===== config.mk =====
export PLATFORM = ihp-sg13g2
export DESIGN_NAME = sub_seq
export DESIGN_NICKNAME = d
export VERILOG_FILES = /design/src/rtl/sub_seq.sv
export SDC_FILE = /design/constraint.sdc
export NUM_CORES = 1
export LEC_CHECK = 0
export BUFFER_PORTS_ARGS = -buffer_cell sg13g2_buf_2
export CORE_UTILIZATION = 47
export DETAILED_ROUTE_END_ITERATION = 16
export GPL_TIMING_DRIVEN = 0
export PLACE_DENSITY = 0.79
export SLEW_MARGIN = 20
export SYNTH_ARGS = -nofsm -noshare
export SYNTH_HDL_FRONTEND = slang
export SYNTH_SLANG_ARGS = --single-unit

===== constraint.sdc =====
create_clock -name clk -period 1.7 [get_ports clk]
set_input_delay 0.34 -clock clk [delete_from_list [all_inputs] [get_ports clk]]
set_output_delay 0.34 -clock clk [all_outputs]
set_load 0.02 [all_outputs]

===== src/rtl/sub_seq.sv =====
// Sequential 32-bit subtractor: one operand pair at a time, processed as two 16-bit
// slices with a valid/ready handshake on each side.
module sub_seq (
   input  logic        clk,
   input  logic        reset,
   input  logic        in_valid,
   output logic        in_ready,
   input  logic [31:0] a,
   input  logic [31:0] b,
   output logic        out_valid,
   input  logic        out_ready,
   output logic [31:0] diff,
   output logic        borrow,
   output logic        ovf
);

   typedef enum logic [1:0] {IDLE, LO, HI, DONE} state_t;

   state_t      state, state_nxt;
   logic [31:0] a_q, b_q;
   logic        lo_borrow;
   logic [16:0] lo_sub, hi_sub;

   // The 17th bit of each slice subtraction is that slice's borrow out.
   assign lo_sub = {1'b0, a_q[15:0]} - {1'b0, b_q[15:0]};
   assign hi_sub = {1'b0, a_q[31:16]} - {1'b0, b_q[31:16]} - {16'b0, lo_borrow};

   always_ff @(posedge clk) begin
      if (reset) state <= IDLE;
      else       state <= state_nxt;
   end

   always_comb begin
      state_nxt = state;
      in_ready  = 1'b0;
      out_valid = 1'b0;
      case (state)
         IDLE: begin
            in_ready = 1'b1;
            if (in_valid) state_nxt = LO;
         end
         LO:   state_nxt = HI;
         HI:   state_nxt = DONE;
         DONE: begin
            out_valid = 1'b1;
            if (out_ready) state_nxt = IDLE;
         end
      endcase
   end

   // Result registers are only written in LO/HI, so they keep the last result
   // through DONE and afterwards until the next transaction overwrites them.
   always_ff @(posedge clk) begin
      if (reset) begin
         a_q       <= '0;
         b_q       <= '0;
         lo_borrow <= 1'b0;
         diff      <= '0;
         borrow    <= 1'b0;
         ovf       <= 1'b0;
      end else begin
         case (state)
            IDLE: if (in_valid) begin
               a_q <= a;
               b_q <= b;
            end
            LO: begin
               diff[15:0] <= lo_sub[15:0];
               lo_borrow  <= lo_sub[16];
            end
            HI: begin
               diff[31:16] <= hi_sub[15:0];
               borrow      <= hi_sub[16];
               ovf         <= (a_q[31] != b_q[31]) && (hi_sub[15] != a_q[31]);
            end
            default: ;
         endcase
      end
   end

endmodule


## Word level (Yosys, flattened, before mapping)

Cells that the tools add are included.

| cells by class | value |
|---|---|
| $add $sub $neg | 3 |
| eq/ne operators | 7 |
| mux-type cells | 5 |
| reductions and logical operators | 4 |

Operators with widths:

| kind | count |
|---|---|
| 16-bit by 16-bit subtractor with 17-bit output | 2 |
| 17-bit by 1-bit subtractor with 17-bit output | 1 |
| 2-bit case mux with 4 select lines | 1 |
| 2-bit equality test (second input constant) | 2 |
| 2-bit 2-to-1 mux | 2 |
| 2-bit != test (second input constant) | 2 |
| 2-bit AND reduction | 2 |
| 2-bit by 1-bit equality test with 1-bit output (second input constant) | 1 |
| 2-bit zero test | 1 |
| 1-bit 2-to-1 mux | 2 |
| 1-bit != test | 2 |
| 1-bit logical AND | 1 |

| word-level totals | value |
|---|---|
| register bits after elaboration | 101 |
| input port bits | 68 |
| output and inout bits | 36 |
| logic and storage cells | 27 |

## Depth between registers and ports, before layout

Gate-level depths: netlist of run 1.

| depth | value |
|---|---|
| word-level depth | 4 |
| depth in mapped cells | 12 |
| depth with buffers taken out | 10 |

## Worst setup path after synthesis of run 1

No wires, ideal clock.

| timing | value |
|---|---|
| path type | reg-to-reg |
| from | register a_q[21] |
| to | register borrow |
| setup time | 124 ps |
| arrival time | 1577 ps |
| data required time | 1576 ps |
| path slack | 0 ps |
| stages on the path, launching flop included | 13 |
| buffers on the path | 2 |
| period minus slack after synthesis | 1700 ps |
| cells stage by stage | dfrbpq_1 > buf_8 > nand2b_1 > a221oi_1 > o21ai_1 > a21o_1 > or4_1 > buf_4 > o21ai_1 > nand4_1 > nand4_1 > nor4_1 > or4_1 |

| on the way | value |
|---|---|
| word-level cells in the longest chain between the ends | 2 |

Ends and longest elaborated chain:

| what | RTL line | RTL |
|---|---|---|
| start: declaration | 20 | `logic [31:0] a_q, b_q;` |
| start signal: assignment | 55 | `a_q <= '0;` |
| start signal: assignment | 64 | `a_q <= a;` |
| 16-bit by 16-bit subtractor with 17-bit output | 26 | `assign hi_sub = {1'b0, a_q[31:16]} - {1'b0, b_q[31:16]} - {16'b0, lo_borrow};` |
| 17-bit by 1-bit subtractor with 17-bit output | 26 |  |
| end signal: assignment | 73 | `borrow <= hi_sub[16];` |
| end: declaration | 13 | `output logic borrow,` |

No other way between the ends.
A chain may end at the register's enable or synchronous reset.

## Final worst setup path of run 1

| timing | value |
|---|---|
| from | register b_q[21] |
| to | register borrow |

| on the way | value |
|---|---|
| word-level cells in the longest chain between the ends | 2 |

Ends and longest elaborated chain:

| what | RTL line | RTL |
|---|---|---|
| start: declaration | 20 |  |
| start signal: assignment | 56 | `b_q <= '0;` |
| start signal: assignment | 65 | `b_q <= b;` |
| 16-bit by 16-bit subtractor with 17-bit output | 26 |  |
| 17-bit by 1-bit subtractor with 17-bit output | 26 |  |

No other way between the ends.

==> flow_summary.ini, run 1 <==
[run_status]
outcome = finished with violations
violations = fanout limit, setup timing

[min_path]
hp-class = in -> reg

[final_layout]
final_cells = 1059
area_delta_synth_final_pct = 30.3
fin_util_pct = 62.9
antenna_cells = 0
drive_gt1_share_pct = 17.1
final_cell_mix = 177 x nand2_1, 114 x buf_2, 112 x buf_1
final_common_cell = nand2_1
nets = 1118

[floorplanning]
dieArea_mm2 = 0.0346
die_width_um = 186
rows = 39
die_h_um = 186
start_util_pct = 48.3
io-pin-count = 104
core_area_mm2 = 0.0222
nWellTaps = 0

[setup_path]
critPathMaxStageDelay_ps = 240
crit_path_end_kind = register
cp_cell_sequence = nand2b_1 -> a221oi_1 -> buf_2 -> o21ai_1 -> a21o_1 -> or4_1 -> o21ai_1 -> nand4_1 -> nand4_1 -> buf_1 -> nor2_1 -> or4_1
cp_max_fo = 5
critPathLaunchType = register
slowest_stage = or4_1
cp.arrival_ps = 2010
cp.required_ps = 1890
crit_type = reg -> reg

[routing]
drc = 0
vias = 5667
drt_iter0_markers = 271
wl_per_cell_um = 22.2
detail-route-antenna-nets = 0
first_pass_iters = 4
vias_per_cell = 5.35
routed_wl_um = 23500

[sta]
maxSlewHeadroom_pct = 89.1
setup-violations-final = 15
hold_viol = 0
worst_pin_slew_ps = 272
slew_violations = 0
drv_fanout = 1
worst_hold_slack_ps = 205
final.setup.worst_slack_ps = -128
final.min_clock_period_ps = 1830
clock_skew_ps = 22.0
post-route-period-util_pct = 108
fmax_mhz = 547
rsz0062_at_grt = true

[logic_synthesis]
ys_warn_count = 1
yosys.area.top_type = dfrbpq_1
synth_seq_area_share_pct = 46.1
netlist_instances = 744
synth_cell_types = 32
synth_comb_area_leader = simple AND/OR/NAND/NOR gates
synth.avg_cell_area_um2 = 14.4
synthMuxAreaShare_pct = 0.507
yosys-top-cells-area = dfrbpq_1 46%, nand2_1 12%, a21oi_1 9.0%
synth-simple-area-share_pct = 27.8
synth_area_mm2 = 0.0107
synth_seq_cells = 101
synth_xor_area_share_pct = 5.95
yosysTopAreaCellShare_pct = 46.1
synth-compound-area-share_pct = 14.5

[placement]
io_buffers = 103
dp_slack_ps = -263
gp_congestion = 0.489
dpl.cell_count = 977
place_hpwl_um = 17800

[clocking]
cts.sinks = 101
clkTransAtPathRegs_ps = 30
cts_max_level = 4
clkLatencyLatePin_ps = 310
tritoncts = built
numCtsBuffers = 17
ctsLongestPathBuffers = 2
clockRootBuffer = buf_8

[pwr]
p_leak_nw = 588
powerDensity_mw_per_mm2 = 501
p_total_mw = 7.01
ir_drop_mv = 15.8

[global_route]
grt_max_degree = 17
grt.total_usage_pct = 9.05
antenna_found_initial = 0
grt_pass1_wl_um = 36300
grt_pass1_vias = 5700
grt-ovfl-total = 0

[job]
cap_violations = 0
synthesized netlist by cell type:
| cell type | n |
|---|---|
| inv_1 | 23 |
| a21o_1 | 8 |
| or4_1 | 3 |
| a21oi_2 | 1 |
| nor4_1 | 1 |
| nand2b_2 | 1 |
| or2_1 | 2 |
| nand2b_1 | 29 |
| nand3b_1 | 6 |
| buf_4 | 8 |
| and2_1 | 13 |
| mux2_1 | 3 |
| a221oi_1 | 7 |
| buf_8 | 1 |
| and3_1 | 5 |
| nor2_1 | 46 |
| tiehi | 1 |
| xor2_1 | 16 |
| buf_1 | 39 |
| a22oi_1 | 5 |
| o21ai_1 | 35 |
| nand2_1 | 178 |
| nor3_1 | 28 |
| dfrbpq_1 | 101 |
| xnor2_1 | 28 |
| nor4_2 | 1 |
| nand4_1 | 8 |
| nor2b_1 | 27 |
| or3_1 | 1 |
| and4_1 | 2 |
| nand3_1 | 11 |
| a21oi_1 | 106 |
where the power goes:
part / switching, mW / internal, mW
registers: 0.0972 / 3.45
clock network: 0.730 / 1.43
logic: 0.702 / 0.594
total: 1.53 / 5.48
layout make-up:
class,instances,area (um2)
flip-flops and latches,101,4970
multi-input cells,571,5350
plain buffers,41,341
fillers,1173,8230
tie cells,101,733
clock buffers,17,749
inverters,23,125
clock inverters,11,59.9
repair buffers,194,1650
critical path: cells and delay by family, from the launching register on:
kind                   cells  cell delay (ps)
AND/OR/NAND/NOR            6              820
AO/OA/AOI/OAI              4              460
buffers and inverters      2              240
flip-flops                 1              200
worst paths after layout:
| check | cells past startpoint | slack (ps) | startpoint | end |
|---|---|---|---|---|
| max | 12 | -130 | b_q[21] | borrow |
| min | 3 | 210 | b[3] | b_q[3] |
| max reg2reg | 12 | -130 | b_q[21] | borrow |
| min reg2reg | 2 | 290 | diff[2] | diff[2] |
what timing repair did:
| action | CTS | global route |
|---|---|---|
| pin swaps | 34 | 34 |
| setup buffers | 44 | 22 |
| hold buffers | 0 | 0 |
| setup endpoints to repair | 12 | 69 |
| gates resized for setup | 20 | 28 |
sequential cells by signal, summed over array words and instances (netlist names):
name,count
state,2
ovf,1
borrow,1
lo_borrow,1
b_q,32
diff,32
a_q,32
per-stage QoR:
step                TNS, ps  cell area (um2)
floorplan                 0            11500
global route          -3300            14000
finish                -1220            14000
global placement      -1590            12400
detailed placement    -1960            12600
CTS                    -384            13800
routing by layer:
| layer | global-route usage, % | wire (um) | vias up |
|---|---|---|---|
| Metal1 | - | - | 3067 |
| Metal4 | 0.0646 | 729 | 0 |
| Metal2 | 22.7 | 12800 | 2488 |
| Metal5 | 0 | 0 | - |
| Metal3 | 14.3 | 10000 | 112 |
kinds of logic after synthesis:
group	Yosys count
AOI/OAI and AO/OA	162
buffers and inverters	71
DFF	101
other	1
and+or+nand+nor	362
muxes	3
xor gates and xnor gates	44
Note: power is estimated with default switching activity, not from simulation.
==> run 2, diff against run 1 <==
- PLACE_DENSITY: 0.79 -> 0.76
- clock period: 1.7 -> 1.72 ns (I/O delays scaled with it)
==> flow_summary.ini, run 2 (same netlist as run 1, synthesis figures left out) <==
[floorplanning]
die_h_um = 186
nWellTaps = 0
rows = 39
core_area_mm2 = 0.0222
dieArea_mm2 = 0.0346
start_util_pct = 48.3
die_width_um = 186
io-pin-count = 104

[setup_path]
reg2reg_setup_slack_ps = -110
cp.arrival_ps = 2000
critPathLaunchType = register
crit_type = reg -> reg
cp.required_ps = 1890
crit_path_end_kind = register
r2r-end = diff[12]
crit_start = a_q[0]
endpoint = diff[12]
timing.rr.start = a_q[0]
cp_max_fo = 4
r2r_cells = 13

[global_route]
grt_pass1_wl_um = 36700
grt_max_degree = 17
grt.total_usage_pct = 9.31
grt_pass1_vias = 5753
grt-ovfl-total = 0
antenna_found_initial = 0

[clocking]
clkLatencyLatePin_ps = 300
tritoncts = built
cts_max_level = 4
clockRootBuffer = buf_8
cts_hold_buf = 0
numCtsBuffers = 17
clkTransAtPathRegs_ps = 30
cts.sinks = 101
ctsLongestPathBuffers = 2

[sta]
post-route-period-util_pct = 107
hold_viol = 0
worst_hold_slack_ps = 211
slew_violations = 0
final.min_clock_period_ps = 1830
setup-violations-final = 11
clock_skew_ps = 5.83
maxSlewHeadroom_pct = 89.6
final.setup.worst_slack_ps = -115
fmax_mhz = 545
drv_fanout = 1
worst_pin_slew_ps = 260
rsz0062_at_grt = true

[final_layout]
drive_gt1_share_pct = 17.1
area_delta_synth_final_pct = 30.2
final_cell_mix = 178 x nand2_1, 118 x buf_2, 107 x buf_1
final_common_cell = nand2_1
reg.largest.list = a_q: 32 flops, b_q: 32 flops, diff: 32 flops
antenna_cells = 0
nets = 1117

[routing]
drc = 0
vias = 5757
vias_per_cell = 5.44
routed_wl_um = 24100
metal2_length_um = 12600
metal4WireLength_um = 890
first_pass_iters = 4
drt_iter0_markers = 345
wl_metal3_um = 10600
wl_per_cell_um = 22.8
detail-route-antenna-nets = 0

[job]
cap_violations = 0

[pwr]
p_leak_nw = 579
powerDensity_mw_per_mm2 = 495
p_total_mw = 6.92
ir_drop_mv = 15.7

[placement]
place_hpwl_um = 18300
io_buffers = 103
gp_congestion = 0.488

[run_status]
violations = fanout limit, setup timing
outcome = finished with violations

[min_path]
hp-class = in -> reg
## run 2: final cells by class
cell class	count	area (um2)
Timing Repair Buffer	190	1620
Sequential cell	101	4970
Fill cell	1229	8250
Inverter	23	127
Multi-Input combinational cell	571	5340
Buffer	44	379
Clock inverter	11	59.9
Tie cell	101	733
Clock buffer	17	749
## run 2: routing by layer
metal / up-vias / part of all wire [%] / track usage [%]
Metal5: - / 0.13 / 0
Metal4: 2 / 3.7 / 0.400
Metal3: 131 / 44 / 15.0
Metal2: 2553 / 52 / 22.7
Metal1: 3071 / - / -
## run 2: timing repair
action | CTS | global route
endpoints found under the setup margin | 11 | 54
pin swaps | 27 | 35
setup buffers | 41 | 18
resized for setup | 18 | 30
## run 2: worst min path at each step
stage	from	to	depth (start not counted)
finish	a[27]	a_q[27]	3
global route	b[25]	b_q[25]	3
CTS	a[27]	a_q[27]	3
detailed placement	diff[2]	diff[2]	2
global placement	diff[30]	diff[30]	2
floorplan	a_q[1]	a_q[1]	2
## run 2: worst max-delay path: stages (launching register included)
cell and delay (ps):
dfrbpq_2 190, nand2b_2 120, buf_2 90, nor3_2 140, nor2_2 70, buf_1 80
a221oi_1 190, nand3b_1 180, nand3_1 60, and4_1 190, buf_8 90, mux2_1 100
nand4_1 100, a21oi_1 100
## run 2: power breakdown
part           switching [mW]  internal [mW]
registers              0.0926           3.41
clock network           0.725           1.41
logic                   0.697          0.578
## run 2: through the flow
stage               worst slack (ps)  TNS [ps]  std cells  util [%]  area, um2
floorplan                       19.6         0        844         -      11500
global placement                -222     -1410        947      55.8      12400
detailed placement              -225     -1540        978      56.8      12600
CTS                            -64.2      -152       1045      62.0      13800
global route                    -235     -2410       1058      62.9      14000
finish                          -115      -846       1058      62.9      14000
==> run 3, diff against run 2 <==
- CELL_PAD_IN_SITES_DETAIL_PLACEMENT: default -> 1
- CELL_PAD_IN_SITES_GLOBAL_PLACEMENT: default -> 2
- CORE_UTILIZATION: 47 -> 36
- HOLD_SLACK_MARGIN: default -> 0.12
- PLACE_DENSITY: 0.76 -> 0.88
==> flow_summary.ini, run 3 (same netlist as run 1, synthesis figures left out) <==
[run_status]
outcome = finished with violations
violations = fanout limit, setup timing

[pwr]
powerDensity_mw_per_mm2 = 499
p_switching_mw = 1.51
switching_share_pct = 21.9
clkPwrFrac_pct = 31.0
ir_drop_mv = 5.70
p_total_mw = 6.91
pwr-share-seq_pct = 50.8
p_leak_nw = 932
comb_power_share_pct = 18.2
power.internal_mw = 5.39

[floorplanning]
io-pin-count = 104
die_h_um = 208
nWellTaps = 0
dieArea_mm2 = 0.0431
rows = 45
die_width_um = 208
start_util_pct = 36.6
core_area_mm2 = 0.0293

[routing]
routed_wl_um = 25900
metal2_length_um = 14300
detail-route-antenna-nets = 0
vias = 5492
wl_metal3_um = 11200
wl_per_cell_um = 24.9
vias_per_cell = 5.26
drt_iter0_markers = 203
metal4WireLength_um = 429
drc = 0
first_pass_iters = 4

[placement]
gp_congestion = 0.494
dp_slack_ps = -342
io_buffers = 103
place_hpwl_um = 20500
dpl.cell_count = 979
place_area_mm2 = 0.0126

[sta]
clock_skew_ps = 4.82
maxSlewHeadroom_pct = 89.0
final.setup.worst_slack_ps = -97.9
slew_violations = 0
hold_viol = 0
worst_pin_slew_ps = 276
post-route-period-util_pct = 106
drv_fanout = 1
fmax_mhz = 550
rsz0062_at_grt = true
worst_hold_slack_ps = 210
setup-violations-final = 11
final.min_clock_period_ps = 1820

[final_layout]
nets = 1103
reg.largest.list = a_q: 32 flops, b_q: 32 flops, diff: 32 flops
area_delta_synth_final_pct = 29.1
drive_gt1_share_pct = 16.5
final_cell_mix = 178 x nand2_1, 114 x buf_2, 101 x tiehi
final_common_cell = nand2_1
final_cells = 1044
final_cell_area_mm2 = 0.0139
nFillCells = 2130
antenna_cells = 0

[setup_path]
crit_path_end_kind = register
cp_max_fo = 4
critPathLaunchType = register
cp.arrival_ps = 1990
cp.required_ps = 1890
crit_type = reg -> reg

[global_route]
grt_pass1_wl_um = 39300
grt.total_usage_pct = 8.06
antenna_found_initial = 0
grt_pass1_vias = 6001
grt-ovfl-total = 0
grt_max_degree = 17

[clocking]
clockRootBuffer = buf_8
clkLatencyLatePin_ps = 300
cts_max_level = 4
numCtsBuffers = 17
cts.sinks = 101
tritoncts = built
cts_hold_buf = 0
ctsLongestPathBuffers = 2
clkTransAtPathRegs_ps = 30

[min_path]
hp-class = in -> reg

[job]
cap_violations = 0
-- run 3: through the flow --
stage | utilization, % | TNS, ps
finish | 47.3 | -572
global route | 47.3 | -2770
CTS | 46.7 | -173
detailed placement | 43.1 | -2290
global placement | 42.3 | -2060
floorplan | - | 0
-- run 3: repair_timing --
item,CTS,global route
gates cloned,0,0
setup endpoints to repair,13,57
endpoints found under the hold margin,0,0
pin swaps,32,25
setup buffers,34,13
resized for setup,19,20
-- run 3: path summary, 6_finish.rpt --
kind            from       end  slack [ps]  cells after the start
max           a_q[1]  diff[10]        -100                     15
min            b[27]   b_q[27]         210                      3
max reg2reg   a_q[1]  diff[10]        -100                     15
min reg2reg  diff[2]   diff[2]         290                      2
-- run 3: final cells by class --
| type | count | area (um2) | share of cell area (%) |
|---|---|---|---|
| Tie cell | 101 | 733 | 5.29 |
| Multi-Input combinational cell | 571 | 5320 | 38.4 |
| Sequential cell | 101 | 4970 | 35.8 |
| Buffer | 42 | 365 | 2.63 |
| Inverter | 23 | 125 | 0.904 |
| Clock buffer | 17 | 749 | 5.41 |
| Timing Repair Buffer | 178 | 1540 | 11.1 |
| Clock inverter | 11 | 59.9 | 0.432 |
-- run 3: power groups by stage --
stage / Clock (mW) / Combinational [mW] / Sequential [mW]
after floorplan: 0 / 0.746 / 3.54
after global placement: 0 / 1.08 / 3.53
after detailed placement: 0 / 1.12 / 3.53
after CTS: 2.19 / 1.21 / 3.51
after global routing: 2.27 / 1.40 / 3.53
final: 2.14 / 1.26 / 3.51
-- run 3: worst max-delay path, cell delays in order, from the launching register on --
cell and delay [ps]:
dfrbpq_2 200, nand2b_1 110, buf_1 100, o21ai_1 70
buf_2 120, a21o_1 100, a22oi_1 90, nand3b_1 160
buf_1 100, nand3_1 30, and4_1 180, buf_8 90
buf_2 80, xnor2_1 90, nand2_1 70, a21oi_1 80
-- run 3: per-layer routing --
layer / global-route usage [%] / vias up / part of all wire [%]
Metal5: 0 / - / 0
Metal4: 0.195 / 0 / 1.7
Metal3: 12.9 / 44 / 43
Metal2: 19.8 / 2408 / 55
Metal1: - / 3040 / -
